$ cat src/rtl/uart_receiver_if.sv
// uart_receiver_if: byte-side handshake between the UART receiver and its consumer.
//   rx_data   received byte (receiver -> consumer)
//   rx_valid  rx_data holds an unread byte
//   frame_err one-clk pulse, stop bit sampled low
//   overrun   sticky, a byte was dropped because the previous one was unread
//   rx_ack    consumer acknowledge (consumer -> receiver)
// master = receiver side, slave = consumer side.
interface uart_receiver_if #(
  parameter int DATA_BITS = 8
);
  logic                 rx_ack;
  logic [DATA_BITS-1:0] rx_data;
  logic                 rx_valid;
  logic                 frame_err;
  logic                 overrun;

  modport master (
    input  rx_ack,
    output rx_data,
    output rx_valid,
    output frame_err,
    output overrun
  );

  modport slave (
    output rx_ack,
    input  rx_data,
    input  rx_valid,
    input  frame_err,
    input  overrun
  );
endinterface

$ cat src/rtl/uart_receiver.sv
// uart_receiver: 8N1 UART receiver with 16x oversampling and 3-sample majority vote.
// Received bytes are held in a one-deep buffer with a valid/ack handshake.
// Ports:
//   clk  in  system clock, rising edge
//   rst  in  asynchronous reset, active high
//   RxD  in  serial line, idle high, asynchronous to clk
//   rx   uart_receiver_if.master: rx_ack in; rx_data, rx_valid, frame_err, overrun out
// Parameters:
//   TICK_DIV   clk cycles per oversample tick (>= 2)
//   DATA_BITS  data bits per frame, LSB first
module uart_receiver #(
  parameter int TICK_DIV  = 27,
  parameter int DATA_BITS = 8
) (
  input  logic            clk,
  input  logic            rst,
  input  logic            RxD,
  uart_receiver_if.master rx
);

  localparam int PW = (TICK_DIV > 1) ? $clog2(TICK_DIV) : 1;
  localparam int BW = $clog2(DATA_BITS + 1);
  localparam logic [PW-1:0] PRESC_LAST = PW'(TICK_DIV - 1);
  localparam logic [BW-1:0] BIT_LAST   = BW'(DATA_BITS - 1);

  typedef enum logic [2:0] {
    IDLE,
    START,
    DATA,
    STOP,
    WAIT_HIGH
  } state_t;

  state_t               state_reg;
  logic                 sync1_reg;
  logic                 sync2_reg;
  logic [PW-1:0]        presc_reg;
  logic [3:0]           tick_cnt_reg;
  logic [BW-1:0]        bit_cnt_reg;
  logic                 s7_reg;
  logic                 s8_reg;
  logic [DATA_BITS-1:0] shift_reg;
  logic                 deliver_reg;
  logic [DATA_BITS-1:0] rx_data_reg;
  logic                 rx_valid_reg;
  logic                 frame_err_reg;
  logic                 overrun_reg;

  logic rxs;
  logic tick;
  logic vote;
  logic at_t9;
  logic at_t15;

  // Two-flop synchroniser; idles high so reset never looks like a start edge.
  always_ff @(posedge clk or posedge rst) begin
    if (rst) begin
      sync1_reg <= 1'b1;
      sync2_reg <= 1'b1;
    end else begin
      sync1_reg <= RxD;
      sync2_reg <= sync1_reg;
    end
  end

  assign rxs    = sync2_reg;
  assign tick   = (presc_reg == PRESC_LAST);
  // Samples from ticks 7 and 8 are stored; the third sample is the live line at tick 9.
  assign vote   = (s7_reg & s8_reg) | (s7_reg & rxs) | (s8_reg & rxs);
  assign at_t9  = tick && (tick_cnt_reg == 4'd9);
  assign at_t15 = tick && (tick_cnt_reg == 4'd15);

  always_ff @(posedge clk or posedge rst) begin
    if (rst) begin
      state_reg     <= IDLE;
      presc_reg     <= '0;
      tick_cnt_reg  <= '0;
      bit_cnt_reg   <= '0;
      s7_reg        <= 1'b1;
      s8_reg        <= 1'b1;
      shift_reg     <= '0;
      deliver_reg   <= 1'b0;
      rx_data_reg   <= '0;
      rx_valid_reg  <= 1'b0;
      frame_err_reg <= 1'b0;
      overrun_reg   <= 1'b0;
    end else begin
      frame_err_reg <= 1'b0;
      deliver_reg   <= 1'b0;

      // Oversample timebase runs only while a frame is in progress; the
      // 4-bit tick counter wraps naturally at the end of each bit period.
      if (state_reg != IDLE) begin
        if (tick) begin
          presc_reg    <= '0;
          tick_cnt_reg <= tick_cnt_reg + 4'd1;
        end else begin
          presc_reg <= presc_reg + PW'(1);
        end
      end

      if (tick && (tick_cnt_reg == 4'd7)) s7_reg <= rxs;
      if (tick && (tick_cnt_reg == 4'd8)) s8_reg <= rxs;

      case (state_reg)
        IDLE: begin
          if (!rxs) begin
            state_reg    <= START;
            presc_reg    <= '0;
            tick_cnt_reg <= '0;
            bit_cnt_reg  <= '0;
          end
        end
        START: begin
          if (at_t9 && vote) begin
            state_reg <= IDLE;          // glitch, not a real start bit
          end else if (at_t15) begin
            state_reg <= DATA;
          end
        end
        DATA: begin
          if (at_t9) begin
            shift_reg <= {vote, shift_reg[DATA_BITS-1:1]};
          end
          if (at_t15) begin
            if (bit_cnt_reg == BIT_LAST) begin
              state_reg   <= STOP;
              bit_cnt_reg <= '0;
            end else begin
              bit_cnt_reg <= bit_cnt_reg + BW'(1);
            end
          end
        end
        STOP: begin
          // Leave at mid-stop so the next start edge has half a bit of slack.
          if (at_t9) begin
            if (vote) begin
              deliver_reg <= 1'b1;
              state_reg   <= IDLE;
            end else begin
              frame_err_reg <= 1'b1;
              state_reg     <= WAIT_HIGH;
            end
          end
        end
        WAIT_HIGH: begin
          if (rxs) state_reg <= IDLE;
        end
        default: state_reg <= IDLE;
      endcase

      // One-deep output buffer. An ack landing on the delivery clk lets the
      // new byte replace the old one without ever dropping rx_valid.
      if (deliver_reg) begin
        if (!rx_valid_reg) begin
          rx_data_reg  <= shift_reg;
          rx_valid_reg <= 1'b1;
        end else if (rx.rx_ack) begin
          rx_data_reg <= shift_reg;
        end else begin
          overrun_reg <= 1'b1;
        end
      end else if (rx_valid_reg && rx.rx_ack) begin
        rx_valid_reg <= 1'b0;
        overrun_reg  <= 1'b0;
      end
    end
  end

  assign rx.rx_data   = rx_data_reg;
  assign rx.rx_valid  = rx_valid_reg;
  assign rx.frame_err = frame_err_reg;
  assign rx.overrun   = overrun_reg;

endmodule

$ cat src/flat_wrapper.sv
// flat-port wrapper written by rule: the top's interface ports become plain ports
module uart_receiver_flat 
#(
  parameter int TICK_DIV  = 27,
  parameter int DATA_BITS = 8
)
  (clk, rst, RxD, rx_rx_ack, rx_rx_data, rx_rx_valid, rx_frame_err, rx_overrun);
  uart_receiver_if #(.DATA_BITS(DATA_BITS)) rx_i ();
  input  logic clk;
  input  logic rst;
  input  logic RxD;
  input wire logic [$bits(rx_i.rx_ack)-1:0] rx_rx_ack;
  output wire logic [$bits(rx_i.rx_data)-1:0] rx_rx_data;
  output wire logic [$bits(rx_i.rx_valid)-1:0] rx_rx_valid;
  output wire logic [$bits(rx_i.frame_err)-1:0] rx_frame_err;
  output wire logic [$bits(rx_i.overrun)-1:0] rx_overrun;
  assign rx_i.rx_ack = rx_rx_ack;
  assign rx_rx_data = rx_i.rx_data;
  assign rx_rx_valid = rx_i.rx_valid;
  assign rx_frame_err = rx_i.frame_err;
  assign rx_overrun = rx_i.overrun;
  uart_receiver #(.TICK_DIV(TICK_DIV), .DATA_BITS(DATA_BITS)) u_core (.clk(clk), .rst(rst), .RxD(RxD), .rx(rx_i));
endmodule
$ cat config.mk
export PLATFORM = asap7
export DESIGN_NAME = uart_receiver_flat
export DESIGN_NICKNAME = d
export VERILOG_FILES = /design/src/rtl/uart_receiver_if.sv /design/src/rtl/uart_receiver.sv /design/src/flat_wrapper.sv
export SDC_FILE = /design/constraint.sdc
export NUM_CORES = 1
export LEC_CHECK = 0
export BUFFER_PORTS_ARGS = -buffer_cell BUFx2_ASAP7_75t_R
export CORE_UTILIZATION = 40
export CORNER = TC
export DETAILED_ROUTE_END_ITERATION = 12
export SKIP_LAST_GASP = 1
export SYNTH_ARGS = -nofsm -noshare
export SYNTH_HDL_FRONTEND = slang
export SYNTH_SLANG_ARGS = --single-unit
$ cat constraint.sdc
# times in ps, capacitances in fF
create_clock -name clk -period 350 [get_ports clk]
set_input_delay 17.5 -clock clk [delete_from_list [all_inputs] [get_ports clk]]
set_output_delay 17.5 -clock clk [all_outputs]
set_load 3 [all_outputs]
Word level (Yosys, flattened, before mapping). Index checks and enable logic that the tools add are counted.

Logic and storage cells: 90. Register bits after elaboration: 40. Bits of input ports: 4. Output and inout port bits: 11.

Mux-type cells: 34. Reduce and logical (&&, ||, !) cells: 15. Bitwise logic cells: 5. Equality and inequality tests: 19. $add $sub $neg: 3.

Operator list (count): $mux 4 (7); $mux 3 (8); $mux 5 (4); $mux 8 (2); $pmux 3 s5 (1); $eq 4x4->1 const B (3); $mux 1 (11); $add 4x1->4 const B (2); $eq 4x3->1 const B (2); $ne 2x1->1 const B (4); $ne 2x2->1 const B (4); $pmux 4 s2 (1); $eq 3x2->1 const B (2); $logic_and 1x1->1 (6); $reduce_and 3->1 (2); $reduce_and 6->1 (1); $add 5x1->5 const B (1); $eq 5x5->1 const B (1); $reduce_and 2->1 (2); $reduce_bool 2->1 (2); $and 1x1->1 (3); $eq 3x1->1 const B (1); $eq 3x3->1 const B (1); $logic_not 3->1 (1); 3 further kinds (4).

Depth between registers and ports, before layout. Gate-level depths: netlist of run 1.

Depth after elaboration: 6. Depth in mapped cells: 7.

Least setup slack after synthesis of run 1. Ideal clock, no wire load.

Path type: register to register. Start point: reg u_core.state_reg[0]. End point: reg u_core.presc_reg[4]. Data required time: 331.3 ps. Data arrival time: 249.8 ps. Path slack: 81.5 ps. Setup time: 18.7 ps. Cell stages (with the launch flop): 8. Path through: DFFASRHQNx1 BUFx2 AND3x1 BUFx3 OR4x1 OR2x2 XOR2x2 AND2x2.

Cells in the longest elaborated chain, start to end: 4.

RTL lines: from (decl) (RTL line uart_receiver.sv:34) `state_t state_reg;`; from (signal assigned) (RTL line uart_receiver.sv:75) `state_reg <= IDLE;`; from (signal assigned) (RTL line uart_receiver.sv:108) `state_reg <= START;`; from (signal assigned) (RTL line uart_receiver.sv:116) `state_reg <= IDLE;`; $reduce_bool 3->1 (RTL line uart_receiver.sv:93) `if (state_reg != IDLE) begin`; $mux 5 (RTL line uart_receiver.sv:93); $mux 5 (RTL line uart_receiver.sv:107) `if (!rxs) begin`; $mux 5 * (RTL line uart_receiver.sv:105) `case (state_reg)`; to (signal assigned) (RTL line uart_receiver.sv:98) `presc_reg <= presc_reg + PW'(1);`; to (decl) (RTL line uart_receiver.sv:37) `logic [PW-1:0] presc_reg;`.

Every way passes the cells marked *; elsewhere a longest branch is shown, timed or not. A chain may end at the register's enable or synchronous reset.

Worst setup path after layout of run 1.
Start point: reg u_core.presc_reg[1]. End point: reg u_core.shift_reg[2].

Cells in the longest elaborated chain, start to end: 3.

RTL lines: $eq 5x5->1 (RTL line uart_receiver.sv:67) `assign tick = (presc_reg == PRESC_LAST);`; $logic_and 1x1->1 (RTL line uart_receiver.sv:70) `assign at_t9 = tick && (tick_cnt_reg == 4'd9);`; $reduce_and 2->1 (no source line); to (signal assigned) (RTL line uart_receiver.sv:123) `shift_reg <= {vote, shift_reg[DATA_BITS-1:1]};`; to (decl) (RTL line uart_receiver.sv:42) `logic [DATA_BITS-1:0] shift_reg;`.

No other way between the ends.

==> flow_summary_export.csv, run 1 <==
group,metric,value,unit
run_status,run_status,"completed",
timing,slew_headroom,55.9,%
layout,drive_gt1_share,28.7,%
synthesis,avgSynthCellArea,0.150,um2
synthesis,yosys_warnings,1,
placement,place_congestion,0.518,
detailed_routing,viasPerCell,5.75,
clock_tree,cts_buffers,5,
detailed_routing,antenna_left,0,
clock_tree,cts_root_buf,"BUFx2",
floorplanning,std_cell_rows,31,
clock_tree,cts_max_path_buffers,2,
timing,min_period,286,ps
detailed_routing,drt_iter0_drc,39,
synthesis,synth_compound_area_share,16.4,%
synthesis,synth_xor_area_share,0.560,%
global_routing,grt_max_degree,19,
layout,n_antenna_cell,0,
timing,final.period_utilization,81.7,%
timing,setup_tns,0,ps
timing,clock_skew,5.56,ps
layout,multi_input_area,12.0,um2
synthesis,synth_adder_area_share,0.458,%
clock_tree,postCtsHoldBufs,8,
clock_tree,ctsResizeCount,0,
setup_path,setup.worst_path.class,"register to register",
floorplanning,initial_core_util,40.6,%
synthesis,synth_top_area_share,52.9,%
detailed_routing,vias,1839,
clock_tree,htreeDepth,2,
job,cap_violations,0,
floorplanning,design.die.area,109,um2
global_routing,gr-total-overflow,0,
setup_path,cp.required,385,ps
synthesis,synth_ff_type,"DFFASRHQNx1",
setup_path,critPathCaptureType,"register",
synthesis,synth_seq_cells,40,
timing,rsz0062_at_grt,"false",
synthesis,synth_simple_gate_area_share,24.3,%
timing,finalSetupViolations,0,
pwr,vdd_ir_drop_max,1.19,mV
synthesis,synth_comb_area_leader,"simple AND/OR/NAND/NOR gates",
clock_tree,path_clk_slew,38,ps
synthesis,synth_cell_types,26,
setup_path,critPathMaxFanout,8,
synthesis,synth.most_common_cell,"DFFASRHQNx1",
layout,ff_latch_area,15.2,um2
placement,numPortBuffers,14,
hold_path,hp-class,"primary input to asynchronous set/reset pin",
layout,final_area,34.5,um2
synthesis,ys_top_cells_by_count,"40 x DFFASRHQNx1, 25 x INVx1, 17 x NAND2x1, 14 x AND2x2, 14 x OA21x2",
synthesis,netlist_area,28.7,um2
pwr,power_density,5550,nW/um2
detailed_routing,routed_wl,452,um
floorplanning,ios,15,
setup_path,worst_ep_arrival_time,321,ps
clock_tree,cts_setup_buffers,0,
setup_path,crit_path_start_kind,"register",
timing,final_hold_viol_count,0,
timing,worst_pin_slew,141,ps
clock_tree,numClockSinks,40,
synthesis,async_reset_ff_share,100,%
floorplanning,dieWidth,10.5,um
global_routing,grt_pass1_wl,792,um
detailed_routing,drc,0,
synthesis,yosys.area.top_type,"DFFASRHQNx1",
placement,dp_hpwl,346,um
detailed_routing,first_pass_iters,3,
layout,layout-area-overhead-vs-synth,20.5,%
layout,nNetsFinal,261,
global_routing,grt_pass1_vias,1740,
timing,maxSlewViolCount,0,
clock_tree,cts_tree,"done",
pwr,leakage,25.6,nW
synthesis,synth_cells,191,
placement,dpl_cell_area,33.1,um2
synthesis,ys_seq_area_share,52.9,%
floorplanning,core,70.5,um2
global_routing,grt.total_usage,5.53,%
layout,fillCellCount,394,
synthesis,synthTopCellsByArea,"DFFASRHQNx1 53%, NAND2x1 5.2%, OA21x2 5.0%, AOI21x1 4.5%, AND2x2 4.3%",
clock_tree,clock_latency,55,ps
floorplanning,die_y,10.5,um
detailed_routing,wl_per_cell,1.41,um
timing,max_clock_freq,3500,MHz
-- layer usage --
metal  track usage, %  part of all wire [%]  wire, um  up-vias
M7                  0                     0         0        -
M6                  0                     0         0        0
M5               1.30                   1.8         8        0
M4               1.87                   6.2        28        9
M3               11.7                    52       234       56
M2               12.0                    40       180     1044
M1                  -                     -         -      730
-- power by group --
group	internal (W)	total, W	switching [W]
registers	0.0000883	0.0000893	0.000000902
clock network	0.0000403	0.0000868	0.0000465
logic	0.00000524	0.0000155	0.0000103
total	0.000134	0.000192	0.0000577
-- cell type report --
type                            count  share of cell area (%)
Inverter                           25                    3.17
Timing Repair Buffer               25                    5.41
Tap cell                           62                    5.24
Clock inverter                      1                   0.296
Clock buffer                        7                    2.24
Sequential cell                    40                    43.9
Tie cell                           40                    5.07
Multi-Input combinational cell    120                    34.6
-- cells in the final DEF (no fill, tap or decap), types with 3 or more instances in the layout --
cell         Yosys  final
BUFx3            2      3
DFFASRHQNx1     40     40
NOR2x1           6      6
INVx1           25     25
BUFx2            3     27
AND2x2          14     14
OA21x2          14     14
OR3x1           11     11
TIEHIx1          1     40
AND3x1          10     10
OA211x2          3      3
AO21x1           7      7
NAND2x1         17     17
AOI21x1         11     11
AND5x1           4      4
OR2x2            5      5
OR4x1            3      3
OAI21x1          7      7
-- kinds of logic (layout without fill, tap and decap cells) --
logic type,Yosys count,in the layout
AOI/OAI and AO/OA,44,44
xor gates and xnor gates,1,1
adders and majority gates,1,1
buffers and inverters,30,58
DFF,40,40
other,1,40
and+or+nand+nor,74,74
-- through the flow --
| step | util (%) | cells | setup WS, ps | hold WS (ps) | total power (W) |
|---|---|---|---|---|---|
| 2_1_floorplan | - | 230 | 81.5 | 7.12 | 0.000103 |
| 3_3_place_gp | 46.9 | 304 | 71.5 | 22.9 | 0.000107 |
| 3_5_place_dp | 46.9 | 304 | 68.8 | 23.0 | 0.000107 |
| 4_1_cts | 48.9 | 320 | 65.3 | 5.63 | 0.000193 |
| 5_1_grt | 48.9 | 320 | 58.3 | 4.98 | 0.000198 |
| 6_report | 48.9 | 320 | 64.0 | 5.27 | 0.000192 |
-- worst max-delay path, cell delays in order, from the launching register on --
cell	delay, ps
DFFASRHQNx1	79
OR3x2	51
OR3x1	40
OR4x1	71
AOI21x1	22
-- final timing paths --
kind / from / endpoint / slack, ps / cells after the start
max: u_core.presc_reg[1]$_DFF_PP0_ / u_core.shift_reg[2]$_DFFE_PP0P_ / 64 / 4
min: rst / u_core.bit_cnt_reg[3]$_DFFE_PP0P_ / 5 / 3
max reg2reg: u_core.presc_reg[1]$_DFF_PP0_ / u_core.shift_reg[2]$_DFFE_PP0P_ / 64 / 4
min reg2reg: u_core.sync1_reg$_DFF_PP1_ / u_core.rxs$_DFF_PP1_ / 44 / 1
max in group asynchronous: rst / u_core.shift_reg[7]$_DFFE_PP0P_ / 252 / 4
min in group clk: RxD / u_core.sync1_reg$_DFF_PP1_ / 6 / 4
Power figures use the tool's default switching activity.
==> inputs of run 2 (changes only) <==
--- a/config.mk
+++ b/config.mk
@@ -5,6 +5,7 @@
 export SDC_FILE = /design/constraint.sdc
 export NUM_CORES = 1
 export LEC_CHECK = 0
+export ABC_AREA = 1
 export BUFFER_PORTS_ARGS = -buffer_cell BUFx2_ASAP7_75t_R
 export CORE_UTILIZATION = 40
 export CORNER = TC
==> constraint.sdc (replaced) <==
# times in ps, capacitances in fF
create_clock -name clk -period 270 [get_ports clk]
set_input_delay 13.5 -clock clk [delete_from_list [all_inputs] [get_ports clk]]
set_output_delay 13.5 -clock clk [all_outputs]
set_load 3 [all_outputs]
==> flow_summary_export.csv, run 2 <==
group,metric,value,unit
run_status,run_status,"completed",
setup_path,critPathCaptureType,"register",
timing,slew_headroom,54.3,%
synthesis,synth_cell_types,26,
layout,final_common_cell,"INVx1",
floorplanning,ios,15,
pwr,power_density,5900,nW/um2
pwr,combPwrFrac,6.1,%
clock_tree,cts_root_buf,"BUFx2",
timing,maxSlewViolCount,0,
layout,layout_common_cells,"41 x INVx1, 40 x DFFASRHQNx1, 40 x TIEHIx1, 29 x NOR2x1, 28 x NAND2x1",
synthesis,synth_seq_cells,40,
placement,place_congestion,0.526,
pwr,netSwitchingFraction,31.3,%
layout,fillCellCount,402,
setup_path,critPathMaxFanout,6,
setup_path,crit_chain,"NAND2x2 > INVx2 > NAND2x2 > NOR2x2 > OAI21x1 > INVx3 > NAND2x2 > OA21x2",
detailed_routing,wl_per_cell,1.24,um
detailed_routing,routed_wl,466,um
synthesis,async_reset_ff_share,100,%
timing,finalSetupViolations,0,
clock_tree,path_clk_slew,42,ps
pwr,p_total,0.000229,W
timing,final_hold_viol_count,0,
synthesis,synth_top_area_share,48.0,%
synthesis,synth_cells,228,
pwr,internal_power,0.000157,W
detailed_routing,first_pass_iters,3,
setup_path,critPathMaxStageDelay,76,ps
timing,max_clock_freq,3910,MHz
layout,n_antenna_cell,0,
clock_tree,htreeDepth,2,
clock_tree,cts_max_path_buffers,2,
timing,final.period_utilization,94.8,%
pwr,power.share.clock,43.0,%
synthesis,synth.most_common_cell,"INVx1",
setup_path,setup.worst_path.class,"register to register",
floorplanning,initial_core_util,41.3,%
layout,layout-area-overhead-vs-synth,22.9,%
placement,dp_hpwl,358,um
job,cap_violations,0,
pwr,vdd_ir_drop_max,2.44,mV
layout,drive_gt1_share,26.0,%
synthesis,yosys.area.top_type,"DFFASRHQNx1",
pwr,pwr-share-seq,50.9,%
detailed_routing,vias,1969,
clock_tree,numClockSinks,40,
global_routing,grt_max_degree,17,
synthesis,netlist_area,31.6,um2
pwr,leakage,31.5,nW
clock_tree,cts_buffers,5,
floorplanning,core,76.5,um2
synthesis,yosys_warnings,1,
floorplanning,std_cell_rows,32,
synthesis,synthTopCellsByArea,"DFFASRHQNx1 48%, NOR2x1 8.0%, NAND2x1 7.8%, INVx1 5.7%, AO21x1 5.5%",
clock_tree,clock_latency,55,ps
timing,rsz0062_at_grt,"false",
pwr,p_switching,0.0000715,W
timing,clock_skew,6.36,ps
timing,worst_pin_slew,146,ps
clock_tree,ctsResizeCount,0,
floorplanning,dieWidth,10.9,um
synthesis,synth_ff_type,"DFFASRHQNx1",
detailed_routing,drt_iter0_drc,44,
timing,hold_ws,2.01,ps
global_routing,grt.total_usage,5.30,%
timing,setup_tns,0,ps
setup_path,crit_path_start_kind,"register",
timing,min_period,256,ps
setup_path,worst_ep_arrival_time,293,ps
global_routing,grt_pass1_wl,827,um
detailed_routing,drc,0,
floorplanning,die_y,10.9,um
floorplanning,design.die.area,118,um2
clock_tree,cts_tree,"done",
setup_path,cp.required,307,ps
global_routing,gr-total-overflow,0,
detailed_routing,antenna_left,0,
global_routing,grt_pass1_vias,1843,
setup_path,crit_slowest_cell,"DFFASRHQNx1",
synthesis,avgSynthCellArea,0.138,um2
synthesis,ys_seq_area_share,48.0,%
hold_path,hp-class,"primary input to asynchronous set/reset pin",
setup_path,cpMostUsedCell,"NAND2x2",
detailed_routing,viasPerCell,5.24,
layout,nNetsFinal,315,
placement,numPortBuffers,14,
synthesis,ys_top_cells_by_count,"41 x INVx1, 40 x DFFASRHQNx1, 29 x NOR2x1, 28 x NAND2x1, 20 x AO21x1",
run 2: area by class of cell:
class                   instances  area, um2  share of cell area [%]
clock buffers                   6      0.569                    1.47
tie cells                      40       1.75                    4.51
multi-input cells             138       13.9                    35.9
clock inverters                 2      0.160                   0.414
repair buffers                 42       3.37                    8.68
well taps                      64       1.87                    4.81
flip-flops and latches         40       15.2                    39.1
inverters                      44       1.98                    5.11
run 2: what timing repair did:
item                       4_1_cts  5_1_grt
setup buffers                    0        3
setup endpoints to repair        0        5
hold buffers                     7        0
hold endpoints to repair        11        0
run 2: critical path: cells and delay by family, from the launching register on:
family	cells	cell delay [ps]
flops	1	76
buf+inv	2	27
simple gates	4	83
compound gates	2	50
run 2: worst paths after layout:
kind | startpoint | slack, ps | to | depth (start not counted)
worst max-delay path | u_core.presc_reg[2]$_DFF_PP0_ | 14 | u_core.bit_cnt_reg[3]$_DFFE_PP0P_ | 8
worst min-delay path | rst | 2 | u_core.presc_reg[3]$_DFF_PP0_ | 3
worst max register to register | u_core.presc_reg[2]$_DFF_PP0_ | 14 | u_core.bit_cnt_reg[3]$_DFFE_PP0P_ | 8
worst min register to register | u_core.sync1_reg$_DFF_PP1_ | 45 | u_core.rxs$_DFF_PP1_ | 1
max in group asynchronous | rst | 175 | u_core.rx.rx_data[5]$_DFFE_PP0P_ | 4
min in group clk | rx_rx_ack | 17 | u_core.rx.rx_valid$_DFFE_PP0P_ | 6
run 2: through the flow:
stage          util (%)  instances  setup WS (ps)  instance area [um2]
2_1_floorplan         -        267           9.61                 33.3
3_3_place_gp       48.7        358           16.6                 37.3
3_5_place_dp       48.7        358           11.9                 37.3
4_1_cts            50.3        373           6.66                 38.5
5_1_grt            50.7        376           1.31                 38.8
6_report           50.7        376           13.9                 38.8
run 2: power by group through the flow:
stage / Combinational [W] / Clock [W] / Sequential (W)
final: 0.0000140 / 0.0000984 / 0.000116
after global routing: 0.0000153 / 0.000105 / 0.000116
after CTS: 0.0000140 / 0.000101 / 0.000116
after detailed placement: 0.0000123 / 0 / 0.000121
after global placement: 0.0000123 / 0 / 0.000121
after floorplan: 0.00000925 / 0 / 0.000121
run 2: cell families (layout without fill, tap and decap cells):
group	Yosys count	in the layout	share of synthesized area (%)
flops	40	40	48.0
other cells	1	40	0.139
simple gates	91	91	28.8
fa+ha+maj	1	1	0.416
compound gates	45	45	14.4
buf+inv	49	94	7.71
xor+xnor	1	1	0.508
run 2: per-layer routing:
layer  share of wire (%)  wire length (um)  global-route usage, %
M7                     0                 0                      0
M6                     0                 0                      0
M5                   1.5                 7                   1.35
M4                   5.2                24                   1.64
M3                    49               227                   10.4
M2                    44               207                   12.5
==> inputs of run 3 (changes only) <==
--- a/config.mk
+++ b/config.mk
@@ -6,10 +6,10 @@
 export NUM_CORES = 1
 export LEC_CHECK = 0
 export ABC_AREA = 1
-export BUFFER_PORTS_ARGS = -buffer_cell BUFx2_ASAP7_75t_R
 export CORE_UTILIZATION = 40
 export CORNER = TC
 export DETAILED_ROUTE_END_ITERATION = 12
+export DONT_BUFFER_PORTS = 1
 export SKIP_LAST_GASP = 1
 export SYNTH_ARGS = -nofsm -noshare
 export SYNTH_HDL_FRONTEND = slang
==> constraint.sdc (replaced) <==
# times in ps, capacitances in fF
create_clock -name clk -period 250 [get_ports clk]
set_input_delay 12.5 -clock clk [delete_from_list [all_inputs] [get_ports clk]]
set_output_delay 12.5 -clock clk [all_outputs]
set_load 3 [all_outputs]
==> flow_summary_export.csv, run 3 (synthesis gave the netlist of run 2 again) <==
group,metric,value,unit
run_status,run_status,"finished with violations",
run_status,violations,"negative setup slack",
placement,dpl_cell_area,37.2,um2
layout,nNetsFinal,326,
layout,drive_gt1_share,30.7,%
placement,place_inst,354,
job,cap_violations,0,
detailed_routing,antenna_left,0,
detailed_routing,routed_wl,510,um
clock_tree,path_clk_slew,41,ps
timing,worst_pin_slew,53.3,ps
floorplanning,std_cell_rows,32,
setup_path,crit_path_start_kind,"register",
timing,max_clock_freq,3880,MHz
detailed_routing,vias,2053,
setup_path,critPathCaptureType,"register",
global_routing,grt_max_degree,17,
layout,final_area,40.4,um2
hold_path,hp-class,"primary input to register",
timing,hold_ws,8.97,ps
pwr,combPwrFrac,6.3,%
detailed_routing,wl_per_cell,1.32,um
floorplanning,ios,15,
pwr,p_total,0.000239,W
placement,place_congestion,0.526,
floorplanning,core,76.5,um2
global_routing,grt.total_usage,5.47,%
timing,finalSetupViolations,7,
timing,rsz0062_at_grt,"true",
clock_tree,clock_latency,56,ps
floorplanning,design.die.area,118,um2
pwr,power_density,5900,nW/um2
layout,ff_latch_area,15.2,um2
floorplanning,die_y,10.9,um
setup_path,critPathMaxFanout,4,
placement,dp_hpwl,376,um
clock_tree,numClockSinks,40,
layout,layout_common_cells,"40 x DFFASRHQNx1, 40 x TIEHIx1, 38 x INVx1, 38 x BUFx3, 28 x NOR2x1",
pwr,power.share.clock,41.0,%
timing,final.period_utilization,103,%
clock_tree,cts_root_buf,"BUFx2",
layout,stdcell_count,387,
placement,numPortBuffers,0,
pwr,netSwitchingFraction,34.5,%
clock_tree,cts_tree,"done",
layout,layout-area-overhead-vs-synth,28.1,%
timing,setup_ws,-7.56,ps
setup_path,worst_ep_arrival_time,297,ps
floorplanning,dieWidth,10.9,um
global_routing,grt_pass1_vias,1917,
pwr,p_switching,0.0000824,W
setup_path,cp.required,290,ps
pwr,internal_power,0.000156,W
floorplanning,initial_core_util,41.3,%
pwr,pwr-share-seq,52.7,%
global_routing,gr-total-overflow,0,
pwr,leakage,35.0,nW
timing,clock_skew,5.57,ps
detailed_routing,drc,0,
clock_tree,htreeDepth,2,
timing,slew_headroom,83.3,%
global_routing,grt_pass1_wl,845,um
detailed_routing,viasPerCell,5.30,
detailed_routing,first_pass_iters,4,
detailed_routing,drt_iter0_drc,19,
clock_tree,cts_max_path_buffers,2,
layout,multi_input_area,14.5,um2
pwr,vdd_ir_drop_max,1.74,mV
setup_path,setup.worst_path.class,"register to register",
timing,final_hold_viol_count,0,
clock_tree,cts_buffers,5,
timing,maxSlewViolCount,0,
setup_path,rrSetupSlack,-8,ps
layout,n_antenna_cell,0,
layout,fillCellCount,414,
timing,min_period,258,ps
-- run 3: power groups by stage --
stage	Combinational (W)	Sequential (W)	Clock, W
floorplan	0.00000999	0.000131	0
global placement	0.0000122	0.000131	0
detailed placement	0.0000123	0.000131	0
CTS	0.0000152	0.000126	0.000101
global route	0.0000165	0.000126	0.000105
finish	0.0000151	0.000126	0.0000979
-- run 3: worst paths after layout --
check | start | end | depth (start not counted)
setup / recovery | u_core.state_reg[0]$_DFFE_PP0P_ | u_core.presc_reg[3]$_DFF_PP0_ | 7
hold / removal | rx_rx_ack | u_core.rx.rx_valid$_DFFE_PP0P_ | 6
setup reg to reg | u_core.state_reg[0]$_DFFE_PP0P_ | u_core.presc_reg[3]$_DFF_PP0_ | 7
hold reg to reg | u_core.sync1_reg$_DFF_PP1_ | u_core.rxs$_DFF_PP1_ | 1
max in group asynchronous | rst | u_core.sync1_reg$_DFF_PP1_ | 5
min in group asynchronous | rst | u_core.bit_cnt_reg[2]$_DFFE_PP0P_ | 5
-- run 3: routing by layer --
metal	share of wire (%)	global-route usage, %	vias to the layer above	wire length, um
M1	-	-	849	-
M2	43	12.4	1145	218
M3	50	11.0	48	255
M4	5.1	1.67	11	26
M5	2.0	1.63	0	10
M6	0	0	0	0
M7	0	0	-	0
-- run 3: critical path: stages (launching register included) --
cell and delay [ps]:
DFFASRHQNx1 81, NAND2x2 29, NOR2x2 19, OR3x1 43, NOR2x1 18, INVx1 14
NAND2x1 12, AND3x1 24
-- run 3: final cells by class --
cell class | instances | share of cell area, %
Multi-Input combinational cell | 139 | 35.9
Timing Repair Buffer | 52 | 11.1
Sequential cell | 40 | 37.5
Clock buffer | 5 | 0.901
Tap cell | 64 | 4.61
Inverter | 44 | 5.01
Clock inverter | 3 | 0.685
Tie cell | 40 | 4.33
-- run 3: per-stage QoR --
| stage | utilization (%) | setup slack (ps) | TNS (ps) |
|---|---|---|---|
| after global placement | 48.6 | -8.97 | -64.5 |
| after CTS | 51.4 | -6.32 | -39.6 |
| after detailed placement | 48.6 | -13.3 | -91.4 |
| after global routing | 52.9 | -15.4 | -114 |
| final | 52.9 | -7.56 | -14.6 |
| after floorplan | - | -8.35 | -71.5 |
-- run 3: repair_timing --
action / in CTS / in global routing
setup buffers: 4 / 8
hold buffers: 12 / 0
endpoints found under the setup margin: 20 / 12
pin swaps: 6 / 10
resized for setup: 3 / 5
cloned: 1 / 0
endpoints found under the hold margin: 12 / 0
